==> src/rtl/div_ratio_detector.sv <==
// Measures the period and high time of a divided clock in clk cycles.
// Ports: clk, rst (sync active-low), clk_in in; period, high_cnt, valid,
// duty50, locked, overflow out. See body for state machine behaviour.
module div_ratio_detector #(
    parameter int W = 7
) (
    input  logic         clk,
    input  logic         rst,
    input  logic         clk_in,
    output logic [W-1:0] period,
    output logic [W-1:0] high_cnt,
    output logic         valid,
    output logic         duty50,
    output logic         locked,
    output logic         overflow
);

    typedef enum logic [1:0] {
        IDLE,
        ARMED,
        MEASURE
    } state_t;

    localparam logic [W-1:0] CNT_MAX = {W{1'b1}};
    localparam logic [W-1:0] ONE     = {{(W-1){1'b0}}, 1'b1};
    localparam logic [W:0]   ONE_X   = {{W{1'b0}}, 1'b1};

    state_t state;
    state_t state_nx;

    logic s;
    logic s_d;
    // s holds its reset value (not a real sample) in the first cycle
    // after reset; primed keeps IDLE from arming on that stale zero so
    // a clk_in already high at release never produces a false rise.
    logic primed;
    logic rise;
    logic fall;

    logic [W-1:0] cnt;
    logic [W-1:0] cnt_nx;
    logic [W-1:0] hi;
    logic [W-1:0] hi_nx;
    logic [W-1:0] prev;
    logic [W-1:0] prev_nx;
    logic         seen;
    logic         seen_nx;

    logic [W-1:0] period_nx;
    logic [W-1:0] high_nx;
    logic         valid_nx;
    logic         duty_nx;
    logic         locked_nx;
    logic         ovf_nx;

    logic [W:0] twice;
    logic [W:0] cnt_x;
    logic       duty_hit;

    assign rise = s & ~s_d;
    assign fall = ~s & s_d;

    // 2*hi within one cycle of cnt, one bit wider so nothing wraps.
    assign twice    = {hi, 1'b0};
    assign cnt_x    = {1'b0, cnt};
    assign duty_hit = (twice == cnt_x)
                    | (twice == cnt_x + ONE_X)
                    | (twice + ONE_X == cnt_x);

    always_ff @(posedge clk) begin
        if (!rst) begin
            state    <= IDLE;
            s        <= 1'b0;
            s_d      <= 1'b0;
            primed   <= 1'b0;
            cnt      <= '0;
            hi       <= '0;
            prev     <= '0;
            seen     <= 1'b0;
            period   <= '0;
            high_cnt <= '0;
            valid    <= 1'b0;
            duty50   <= 1'b0;
            locked   <= 1'b0;
            overflow <= 1'b0;
        end else begin
            state    <= state_nx;
            s        <= clk_in;
            s_d      <= s;
            primed   <= 1'b1;
            cnt      <= cnt_nx;
            hi       <= hi_nx;
            prev     <= prev_nx;
            seen     <= seen_nx;
            period   <= period_nx;
            high_cnt <= high_nx;
            valid    <= valid_nx;
            duty50   <= duty_nx;
            locked   <= locked_nx;
            overflow <= ovf_nx;
        end
    end

    always_comb begin
        state_nx  = state;
        cnt_nx    = cnt;
        hi_nx     = hi;
        prev_nx   = prev;
        seen_nx   = seen;
        period_nx = period;
        high_nx   = high_cnt;
        valid_nx  = 1'b0;
        duty_nx   = duty50;
        locked_nx = locked;
        ovf_nx    = overflow;
        unique case (state)
            IDLE: begin
                if (primed && !s) begin
                    state_nx = ARMED;
                end
            end
            ARMED: begin
                if (rise) begin
                    state_nx = MEASURE;
                    cnt_nx   = ONE;
                    seen_nx  = 1'b0;
                end
            end
            MEASURE: begin
                if (rise) begin
                    period_nx = cnt;
                    high_nx   = hi;
                    valid_nx  = 1'b1;
                    duty_nx   = duty_hit;
                    locked_nx = seen && (cnt == prev);
                    prev_nx   = cnt;
                    seen_nx   = 1'b1;
                    cnt_nx    = ONE;
                end else if (cnt == CNT_MAX) begin
                    // Period too long to represent: drop it and rearm.
                    ovf_nx    = 1'b1;
                    locked_nx = 1'b0;
                    state_nx  = IDLE;
                end else begin
                    cnt_nx = cnt + ONE;
                    if (fall) begin
                        hi_nx = cnt;
                    end
                end
            end
            default: begin
                state_nx = IDLE;
            end
        endcase
    end

endmodule

==> config.mk <==
export PLATFORM = ihp-sg13g2
export DESIGN_NAME = div_ratio_detector
export DESIGN_NICKNAME = d
export VERILOG_FILES = /design/src/rtl/div_ratio_detector.sv
export SDC_FILE = /design/constraint.sdc
export NUM_CORES = 1
export LEC_CHECK = 0
export ABC_AREA = 0
export BUFFER_PORTS_ARGS = -buffer_cell sg13g2_buf_4
export CAP_MARGIN = 20
export CORE_MARGIN = 22
export CORE_UTILIZATION = 30
export DETAILED_ROUTE_END_ITERATION = 16
export PLACE_DENSITY = 0.51
export SLEW_MARGIN = 10
export SYNTH_ARGS = -nofsm -noshare
export SYNTH_HDL_FRONTEND = slang
export SYNTH_SLANG_ARGS = --single-unit
==> constraint.sdc <==
create_clock -name clk -period 1.3 [get_ports clk]
set_input_delay 0.13 -clock clk [delete_from_list [all_inputs] [get_ports clk]]
set_output_delay 0.13 -clock clk [all_outputs]
set_load 0.005 [all_outputs]
* After elaboration in Yosys (flattened, before gate mapping)
Index checks and enable logic that the tools add are counted.
** Storage, ports and cells
- Register bits after elaboration :: 38
- Input bits :: 3
- Output and inout bits :: 18
- Word-level logic and storage cells :: 67
** Cells by class
- Add/sub/neg operators :: 3
- Equality and inequality tests :: 13
- Mux-type cells :: 16
- Bitwise gates (word level) :: 8
- Reductions and logical operators :: 14
** Operators by type and width (count)
- $mux 7 :: 3
- $eq 8x7->1 :: 2
- $pmux 7 s2 :: 1
- $ne 2x2->1 const B :: 5
- $reduce_and 3->1 :: 3
- $add 7x1->8 const B :: 1
- $add 8x1->8 const B :: 1
- $eq 8x8->1 :: 1
- $mux 2 :: 4
- $reduce_and 4->1 :: 2
- $add 7x1->7 const B :: 1
- $eq 7x7->1 :: 1
- $eq 7x7->1 const B :: 1
- $mux 1 :: 6
- $pmux 2 s3 :: 1
- $reduce_and 2->1 :: 3
- $not 1->1 :: 4
- $reduce_bool 2->1 :: 2
- $ne 3x3->1 const B :: 1
- $and 1x1->1 :: 2
- $eq 2x1->1 const B :: 1
- $eq 2x2->1 const B :: 1
- $logic_and 1x1->1 :: 2
- $logic_not 2->1 :: 1
- 3 further kinds :: 4

* Depth between registers and ports, before layout
Gate-level depths: netlist (run 1).
- Word-level depth :: 4
- Gate-level depth with buffers :: 6
- Mapped depth without buffers :: 5

* Least setup slack after synthesis (run 1)
No wires, ideal clock.
- Path type :: reg2reg
- Start point :: register state[1]
- End point :: register hi[3]
- Library setup time :: 117 ps
- Arrival :: 1062 ps
- Required time :: 1183 ps
- Setup slack :: 121 ps
- Stages on the path, launching flop included :: 6
- Buffers on the path :: 0
- Period minus slack after synthesis :: 1179 ps
- Cell sequence :: dfrbpq_1 > nor2b_1 > o21ai_1 > nor3_2 > mux2_2 > and2_1
** On the way
- Cells in the longest elaborated chain, start to end :: 2
** RTL lines
- start, declared :: line 28 : state_t state;
- start signal, assigned :: line 87 : state <= state_nx;
- $eq 2x2->1 :: line 116 : unique case (state)
- $reduce_and 4->1 (no source line)
- end signal, assigned :: line 92 : hi <= hi_nx;
- end, declared :: line 42 : logic [W-1:0] hi;
Every way passes these cells.
A chain may end at the register's enable or synchronous reset.

* Worst setup path after layout (run 1)
- Start point :: register cnt[5]
- End point :: register duty50
** On the way
- Cells in the longest elaborated chain, start to end :: 4
- Elaborated cells between the ends (all ways) :: 6
- Classes of those cells :: add/sub: 1; eq/ne: 3; bitwise: 2
** RTL lines
- start, declared :: line 40 : logic [W-1:0] cnt;
- start signal, assigned :: line 91 : cnt <= cnt_nx;
- $add 7x1->8 :: line 67 : | (twice == cnt_x + ONE_X)
- $eq 8x8->1 :: line 67
- $or 1x1->1 :: line 67
- $or 1x1->1 (*) :: line 68 : | (twice + ONE_X == cnt_x);
- end signal, assigned :: line 98 : duty50 <= duty_nx;
- end, declared :: line 13 : output logic duty50,
Every way passes the cells marked *; elsewhere a longest branch is shown, timed or not.

==> flow_metrics.env, run 1 <==
export IMPL_fin_skew_ps=5.099
export IMPL_startpoint_type="flop"
export IMPL_first_pass_iters=4
export IMPL_synth_area_leaders="dfrbpq_1, nand2_1, a21oi_1"
export IMPL_yosysWarnings=1
export IMPL_power_density_mw_per_mm2=487.5
export IMPL_taps=0
export IMPL_coreArea_mm2=0.01153
export IMPL_final_area_mm2=0.004474
export IMPL_hold_path_end="s"
export IMPL_yosysMostFrequentCell="nand2_1"
export IMPL_die_area_mm2=0.02354
export IMPL_synth_seq_area_share=0.5182
export IMPL_yosys_area_share_xor_xnor=0.06061
export IMPL_fin_crit_sh=0.9080
export IMPL_ys_seq_elements=38
export IMPL_cts_htree_levels=3
export IMPL_setup_viol=0
export IMPL_synth_distinct_cells=28
export IMPL_wirelength_um=6717
export IMPL_layout_area_overhead_vs_synth_pct=24.55
export IMPL_cts_buffers_inserted=9
export IMPL_synth_compound_area_share=0.1070
export IMPL_ys_flop_type="dfrbpq_1"
export IMPL_dieHeight_um=153.4
export IMPL_cts_tree="done"
export IMPL_fin_ws_ps=119.6
export IMPL_avgRoutedWirePerCell_um=21.60
export IMPL_gp_congestion=0.4862
export IMPL_r2r_slack_ps=120
export IMPL_slew_viol_final=0
export IMPL_clock_sinks=38
export IMPL_timing_worst_slew_pin_value_ps=356.3
export IMPL_syn_inst=221
export IMPL_syn_area_mm2=0.003593
export IMPL_reg2reg_depth=6
export IMPL_cts_buffer_depth=2
export IMPL_initial_core_util=0.3115
export IMPL_worst_hold_path_num_cells=2
export IMPL_setup_tns_ps=0
export IMPL_track_usage=0.04178
export IMPL_synth_comb_area_leader="simple AND/OR/NAND/NOR gates"
export IMPL_synth_largest_area_cell="dfrbpq_1"
export IMPL_first_iter_violations=52
export IMPL_rsz0062_at_grt="no"
export IMPL_leakagePower_nw=451.6
export IMPL_vias_per_cell=5.418
export IMPL_grt_ovfl_total=0
export IMPL_slew_headroom=0.8579
export IMPL_avgSynthCellArea_um2=16.26
export IMPL_drive_gt1_frac=0.1190
export IMPL_cp_end_kind="flop"
export IMPL_path_class="flop to flop"
export IMPL_io_pin_count=21
export IMPL_grt_pass1_vias=1782
export IMPL_synth_mux_area_frac=0.03687
export IMPL_vdd_ir_drop_max_mv=10.66
export IMPL_grt_max_degree=9
export IMPL_drv_fanout=0
export IMPL_ctsRootBufferMaster="buf_4"
export IMPL_arrival_ps=1280
export IMPL_fmax_mhz=847.2
export IMPL_post_dp_cell_area_mm2=0.004298
export IMPL_clkLatencyLatePin_ps=230
export IMPL_crit_path_max_fanout=6
export IMPL_worst_r2r_endpoint="duty50"
export IMPL_portBuffers=20
export IMPL_antenna_cells=0
export IMPL_hpwl_um=5336
export IMPL_hold_class="input pin to flop"
export IMPL_ant_nets=0
export IMPL_timing_rr_start="cnt[5]"
export IMPL_grt_pass1_wl_um=10900
export IMPL_synthSimpleGateAreaFrac=0.2338
export IMPL_min_from="clk_in"
export IMPL_required_ps=1400
export IMPL_drv_cap=0
export IMPL_layout_nets=314
export IMPL_antenna_found_initial=0
export IMPL_yosys_area_top_type_share=0.5182
export IMPL_num_rows=28
export IMPL_drcViolationCount=0
export IMPL_pre_cts_slack_ps=78.73
export IMPL_synth_commonest_cells="nand2_1, dfrbpq_1, a21oi_1"
export IMPL_finalHoldViolCount=0
export IMPL_layout_min_cycle_time_ps=1180
export IMPL_die_x_um=153.4
export IMPL_clk_pin_slew_worst_paths_ps=40
export IMPL_status="finished clean"
export IMPL_power_mw=2.181
export IMPL_num_vias=1685
stage by stage:
step / hold WS, ps / utilization / cells
detailed placement: 252.7 / 0.3727 / 298
CTS: 4.352 / 0.3850 / 309
finish: 55.40 / 0.3880 / 311
global placement: 252.1 / 0.3727 / 298
floorplan: 162.2 / - / 258
global route: 33.83 / 0.3880 / 311
cells in the final DEF, fill, tap and decap left out:
| cell | instances |
|---|---|
| nor2b_1 | 2 |
| or3_1 | 1 |
| buf_8 | 1 |
| o21ai_1 | 9 |
| dlygate4sd3_1 | 1 |
| a21oi_1 | 25 |
| nor2_1 | 17 |
| mux2_2 | 3 |
| buf_1 | 27 |
| nor4_1 | 3 |
| buf_2 | 2 |
| a221oi_1 | 3 |
| nand3b_1 | 1 |
| dfrbpq_1 | 38 |
| nor3_1 | 9 |
| nand2_1 | 39 |
| a22oi_1 | 3 |
| and2_1 | 10 |
| or4_1 | 1 |
| nand2b_1 | 4 |
| tiehi | 38 |
| nand4_1 | 3 |
| nor4_2 | 1 |
| nor3_2 | 1 |
| mux2_1 | 4 |
| inv_1 | 14 |
| xor2_1 | 10 |
| buf_4 | 29 |
| nand3_1 | 5 |
| and4_1 | 2 |
| xnor2_1 | 5 |
report_power, final:
group	switching, mW	internal (mW)
combinational	0.0431	0.0193
sequential	0.00404	1.59
clock	0.269	0.258
total	0.316	1.86
flip-flops by register name, summed over array words and instances, names as in the netlist:
name / cells
s_d: 1
state: 2
high_cnt: 7
valid: 1
cnt: 7
hi: 7
s: 1
primed: 1
seen: 1
duty50: 1
overflow: 1
prev: 7
locked: 1
area by class of cell:
type,instances,area [um2]
Clock buffer,9,130.6
Clock inverter,2,10.89
Fill cell,764,7058
Inverter,12,65.32
Multi-Input combinational cell,161,1586
Sequential cell,38,1862
Tie cell,38,275.8
Timing Repair Buffer,51,544.3
worst max-delay path: stages (launching register included):
cell,delay (ps)
dfrbpq_1,180
buf_1,190
xor2_1,230
and2_1,130
a221oi_1,70
or3_1,170
o21ai_1,80
layer usage:
layer | wire [um] | track usage
Metal4 | 186 | 0.0005847
Metal2 | 3516 | 0.1045
Metal5 | 0 | 0
Metal3 | 3013 | 0.06659
kinds of logic (layout without fill, tap and decap cells):
kind of cell	after synthesis	after routing
flops	38	38
xor+xnor	15	15
mux	7	7
compound gates	40	40
buf+inv	21	74
other cells	1	38
simple gates	99	99
worst max path at each step:
stage	end	cells after the start	start	slack, ps
global placement	hi[3]	5	cnt[3]	110
finish	duty50	6	cnt[5]	120
floorplan	hi[3]	5	state[1]	120
global route	hi[1]	5	cnt[0]	40
detailed placement	hi[5]	5	cnt[3]	80
CTS	hi[5]	5	cnt[3]	50
repair_timing:
item | 4_1_cts | 5_1_grt
gates resized for setup | 0 | 1
hold buffers | 0 | 1
setup buffers | 0 | 1
hold endpoints to repair | 0 | 1
endpoints found under the setup margin | 0 | 9
Note: power is estimated with default switching activity, not from simulation.
==> inputs of run 2 (changes only) <==
- CELL_PAD_IN_SITES_DETAIL_PLACEMENT: default -> 1
- CELL_PAD_IN_SITES_GLOBAL_PLACEMENT: default -> 1
- PLACE_DENSITY: 0.51 -> 0.6
==> run 2 against run 1 <==
Compared with the run above:
- hold slack got worse by 4.4 ps
- sequential power about the same
- largest cell class unchanged
- utilization shrank 0.24 points
- sequential cell count unchanged
- clock skew grew 3.0 ps
- register-to-register slack barely moved
- sequential share of layout area up 0.25 points
- global-route usage grew 0.34 points
- first-iteration DRC count is 17% lower
- critical endpoint unchanged
- critical path type unchanged
==> flow_metrics.env, run 2 (synthesized netlist as in run 1, its figures left out) <==
export IMPL_grt_busiest_layer="Metal2"
export IMPL_dieHeight_um=153.4
export IMPL_grt_ovfl_total=0
export IMPL_layout_min_cycle_time_ps=1186
export IMPL_fin_crit_sh=0.9126
export IMPL_status="finished clean"
export IMPL_cts_htree_levels=3
export IMPL_portBuffers=20
export IMPL_fin_skew_ps=8.122
export IMPL_track_usage=0.04516
export IMPL_cts_tree="done"
export IMPL_layout_area_overhead_vs_synth_pct=23.79
export IMPL_drcViolationCount=0
export IMPL_drv_fanout=0
export IMPL_antenna_cells=0
export IMPL_ant_nets=0
export IMPL_ctsRootBufferMaster="buf_4"
export IMPL_drv_cap=0
export IMPL_use_metal4=0
export IMPL_cts_buffer_depth=2
export IMPL_metal3_usage=0.07354
export IMPL_hpwl_um=5631
export IMPL_grtUsagemetal2=0.1115
export IMPL_fmax_mhz=842.9
export IMPL_leakagePower_nw=431.2
export IMPL_grt_pass1_vias=1884
export IMPL_io_pin_count=21
export IMPL_finalHoldViolCount=0
export IMPL_drive_gt1_frac=0.1238
export IMPL_timing_worst_slew_pin_value_ps=298.1
export IMPL_grt_max_degree=9
export IMPL_layout_commonest_cell="nand2_1"
export IMPL_num_rows=28
export IMPL_die_x_um=153.4
export IMPL_required_ps=1400
export IMPL_num_vias=1657
export IMPL_antenna_found_initial=0
export IMPL_power_density_mw_per_mm2=492.3
export IMPL_clk_pin_slew_worst_paths_ps=40
export IMPL_clkLatencyLatePin_ps=230
export IMPL_initial_core_util=0.3115
export IMPL_grt_pass1_wl_um=11850
export IMPL_rsz0062_at_grt="no"
export IMPL_die_area_mm2=0.02354
export IMPL_vias_per_cell=5.397
export IMPL_vdd_ir_drop_max_mv=12.88
export IMPL_layout_nets=310
export IMPL_clock_sinks=38
export IMPL_cts_buffers_inserted=9
export IMPL_cp_end_kind="flop"
export IMPL_fin_util=0.3856
export IMPL_setup_viol=0
export IMPL_first_iter_violations=43
export IMPL_setup_tns_ps=0
export IMPL_taps=0
export IMPL_slew_headroom=0.8811
export IMPL_startpoint_type="flop"
export IMPL_final_cell_mix="nand2_1, dfrbpq_1, tiehi"
export IMPL_crit_path_max_fanout=5
export IMPL_slew_viol_final=0
export IMPL_coreArea_mm2=0.01153
export IMPL_arrival_ps=1290
export IMPL_path_class="flop to flop"
export IMPL_avgRoutedWirePerCell_um=23.51
export IMPL_hold_class="input pin to flop"
export IMPL_wirelength_um=7219
export IMPL_first_pass_iters=4
export IMPL_gp_congestion=0.4805
run 2: cell count changes in the layout (fill, tap and decap cells not counted), sizes merged:
| cell | change |
|---|---|
| buf | -4 |
run 2: cell type report:
| class | count | area (um2) |
|---|---|---|
| Multi-Input combinational cell | 161 | 1586 |
| Sequential cell | 38 | 1862 |
| Clock inverter | 2 | 10.89 |
| Fill cell | 839 | 7085 |
| Timing Repair Buffer | 47 | 517.1 |
| Tie cell | 38 | 275.8 |
| Clock buffer | 9 | 130.6 |
| Inverter | 12 | 65.32 |
run 2: power breakdown:
group / switching (mW) / internal (mW)
registers: 0.00597 / 1.59
clock network: 0.276 / 0.258
logic: 0.0430 / 0.0187
run 2: timing repair:
action,4_1_cts,5_1_grt
setup endpoints to repair,0,1
hold buffers,0,1
endpoints found under the hold margin,0,1
gates resized for setup,0,1
setup buffers,0,0
run 2: through the flow:
stage	hold WS, ps	cells	instance area [um2]	setup slack, ps	total power [mW]
after floorplan	162.2	258	3861	120.8	1.651
after global placement	259.9	295	4278	130.2	1.672
after detailed placement	254.1	295	4278	102.0	1.672
after CTS	6.998	306	4420	91.32	2.213
after global routing	23.30	307	4447	11.25	2.274
final	51.01	307	4447	113.6	2.189
run 2: critical path, cell delays in order (launching register included):
cell,delay (ps)
dfrbpq_1,230
and4_1,270
nand3_1,180
and4_1,150
a221oi_1,130
o21ai_1,100
run 2: routing by layer:
metal | wire, um | share of wire
Metal2 | 3868 | 0.54
Metal3 | 3220 | 0.45
Metal4 | 130 | 0.018
Metal5 | 0 | 0
run 2: path summary, 6_finish.rpt:
check | depth (start not counted) | endpoint | start | slack, ps
hold reg to reg | 2 | overflow | overflow | 290
setup reg to reg | 5 | duty50 | cnt[2] | 110
setup / recovery | 5 | duty50 | cnt[2] | 110
hold / removal | 2 | s | clk_in | 50
==> inputs of run 3 (changes only) <==
- PLACE_DENSITY: 0.6 -> 0.52
==> run 3 against run 2 <==
Compared with the run above:
- design area is 0.65% higher
- clock-buffer cell count stayed put
- first-iteration DRC count is 7.0% lower
- die area stayed put
- register-to-register slack worse by 40 ps
- sequential share of layout area is 0.27 points lower
- critical path depth is 1 higher
- total power is 0.28% lower
- critical endpoint unchanged
- largest cell class unchanged
- largest power group unchanged
==> flow_metrics.env, run 3 (synthesized netlist as in run 1, its figures left out) <==
export IMPL_hold_class="input pin to flop"
export IMPL_cts_tree="done"
export IMPL_initial_core_util=0.3115
export IMPL_layout_nets=313
export IMPL_grt_ovfl_total=0
export IMPL_arrival_ps=1330
export IMPL_drv_cap=0
export IMPL_power_density_mw_per_mm2=487.7
export IMPL_portBuffers=20
export IMPL_r2r_slack_ps=70
export IMPL_num_rows=28
export IMPL_track_usage=0.04583
export IMPL_fin_crit_sh=0.9427
export IMPL_timing_rr_start="cnt[3]"
export IMPL_drv_fanout=0
export IMPL_fin_ws_ps=74.53
export IMPL_vias_per_cell=5.358
export IMPL_fmax_mhz=816.0
export IMPL_cts_buffers_inserted=9
export IMPL_slew_viol_final=0
export IMPL_dp_cells=298
export IMPL_p_sw_mw=0.3202
export IMPL_antenna_found_initial=0
export IMPL_clkLatencyLatePin_ps=230
export IMPL_worst_r2r_endpoint="duty50"
export IMPL_pre_cts_slack_ps=27.97
export IMPL_coreArea_mm2=0.01153
export IMPL_grt_pass1_vias=1798
export IMPL_taps=0
export IMPL_final_cell_mix="nand2_1, dfrbpq_1, tiehi"
export IMPL_internal_power_mw=1.862
export IMPL_reg2reg_depth=6
export IMPL_layout_min_cycle_time_ps=1225
export IMPL_hold_path_end="s"
export IMPL_finalHoldViolCount=0
export IMPL_num_vias=1661
export IMPL_cts_buffer_depth=2
export IMPL_cp_end_kind="flop"
export IMPL_power_share_clock=0.243
export IMPL_postCtsHoldBufs=0
export IMPL_die_area_mm2=0.02354
export IMPL_dieHeight_um=153.4
export IMPL_grt_pass1_wl_um=11830
export IMPL_p_sw_frac=0.1467
export IMPL_worst_hold_path_num_cells=2
export IMPL_grt_max_degree=9
export IMPL_clk_pin_slew_worst_paths_ps=40
export IMPL_stdcell_count=310
export IMPL_vdd_ir_drop_max_mv=6.019
export IMPL_clock_sinks=38
export IMPL_min_from="clk_in"
export IMPL_hpwl_um=5832
export IMPL_path_class="flop to flop"
export IMPL_ant_nets=0
export IMPL_layout_commonest_cell="nand2_1"
export IMPL_post_dp_cell_area_mm2=0.004286
export IMPL_combPwrFrac=0.028
export IMPL_avgRoutedWirePerCell_um=23.85
export IMPL_gp_congestion=0.4837
export IMPL_power_mw=2.183
export IMPL_crit_path_max_fanout=5
export IMPL_seq_power_share=0.729
export IMPL_antenna_cells=0
export IMPL_timing_worst_slew_pin_value_ps=231.9
export IMPL_io_pin_count=21
export IMPL_slew_headroom=0.9075
export IMPL_first_iter_violations=40
export IMPL_startpoint_type="flop"
export IMPL_first_pass_iters=4
export IMPL_required_ps=1400
export IMPL_layout_area_overhead_vs_synth_pct=24.60
export IMPL_cts_htree_levels=3
export IMPL_setup_viol=0
export IMPL_fin_util=0.3881
export IMPL_status="finished clean"
export IMPL_ctsRootBufferMaster="buf_4"
export IMPL_final_area_mm2=0.004476
export IMPL_die_x_um=153.4
export IMPL_wirelength_um=7392
export IMPL_rsz0062_at_grt="yes"
export IMPL_drive_gt1_frac=0.1419
export IMPL_leakagePower_nw=432.2
export IMPL_fin_skew_ps=4.171
export IMPL_drcViolationCount=0
## run 3: how the worst max path moves through the flow
stage                         from      to  slack (ps)  depth (start not counted)
after floorplan           state[1]   hi[3]         120                          5
after global placement      cnt[1]  duty50          20                          7
after detailed placement    cnt[3]   hi[3]          30                          6
after CTS                   cnt[1]  duty50           2                          7
after global routing        cnt[3]   hi[3]          -6                          7
final                       cnt[3]  duty50          70                          6
## run 3: power groups by stage
stage	combinational, mW	clock, mW	sequential, mW
final	0.0608	0.530	1.59
after global routing	0.0709	0.605	1.59
after CTS	0.0597	0.564	1.59
after detailed placement	0.0596	0	1.61
after global placement	0.0594	0	1.61
after floorplan	0.0402	0	1.61
## run 3: what timing repair did
action / CTS / global route
gates resized for setup: 0 / 6
setup endpoints to repair: 0 / 12
setup buffers: 0 / 1
## run 3: area by class of cell
type | instances | area (um2)
repair buffers | 50 | 535.2
fillers | 835 | 7056
clock buffers | 9 | 130.6
flip-flops and latches | 38 | 1862
tie cells | 38 | 275.8
multi-input cells | 161 | 1597
inverters | 12 | 65.32
clock inverters | 2 | 10.89
## run 3: per-stage QoR
| step | setup TNS, ps | hold slack [ps] |
|---|---|---|
| floorplan | 0 | 162.2 |
| global placement | 0 | 279.3 |
| detailed placement | 0 | 281.0 |
| CTS | 0 | 41.64 |
| global route | -5.637 | 30.47 |
| finish | 0 | 55.24 |
## run 3: critical path, stage by stage, from the launching register on
cell,delay [ps]
dfrbpq_1,200
nand4_1,140
buf_2,140
nor4_1,190
nor3_1,80
a221oi_1,250
o21ai_1,110
## run 3: per-layer routing
layer	wire length [um]	share of wire	track usage	vias to the layer above
Metal1	-	-	-	920
Metal3	3489	0.47	0.07621	8
Metal4	21	0.0028	0	0
Metal2	3880	0.52	0.1111	733
Metal5	0	0	0	-
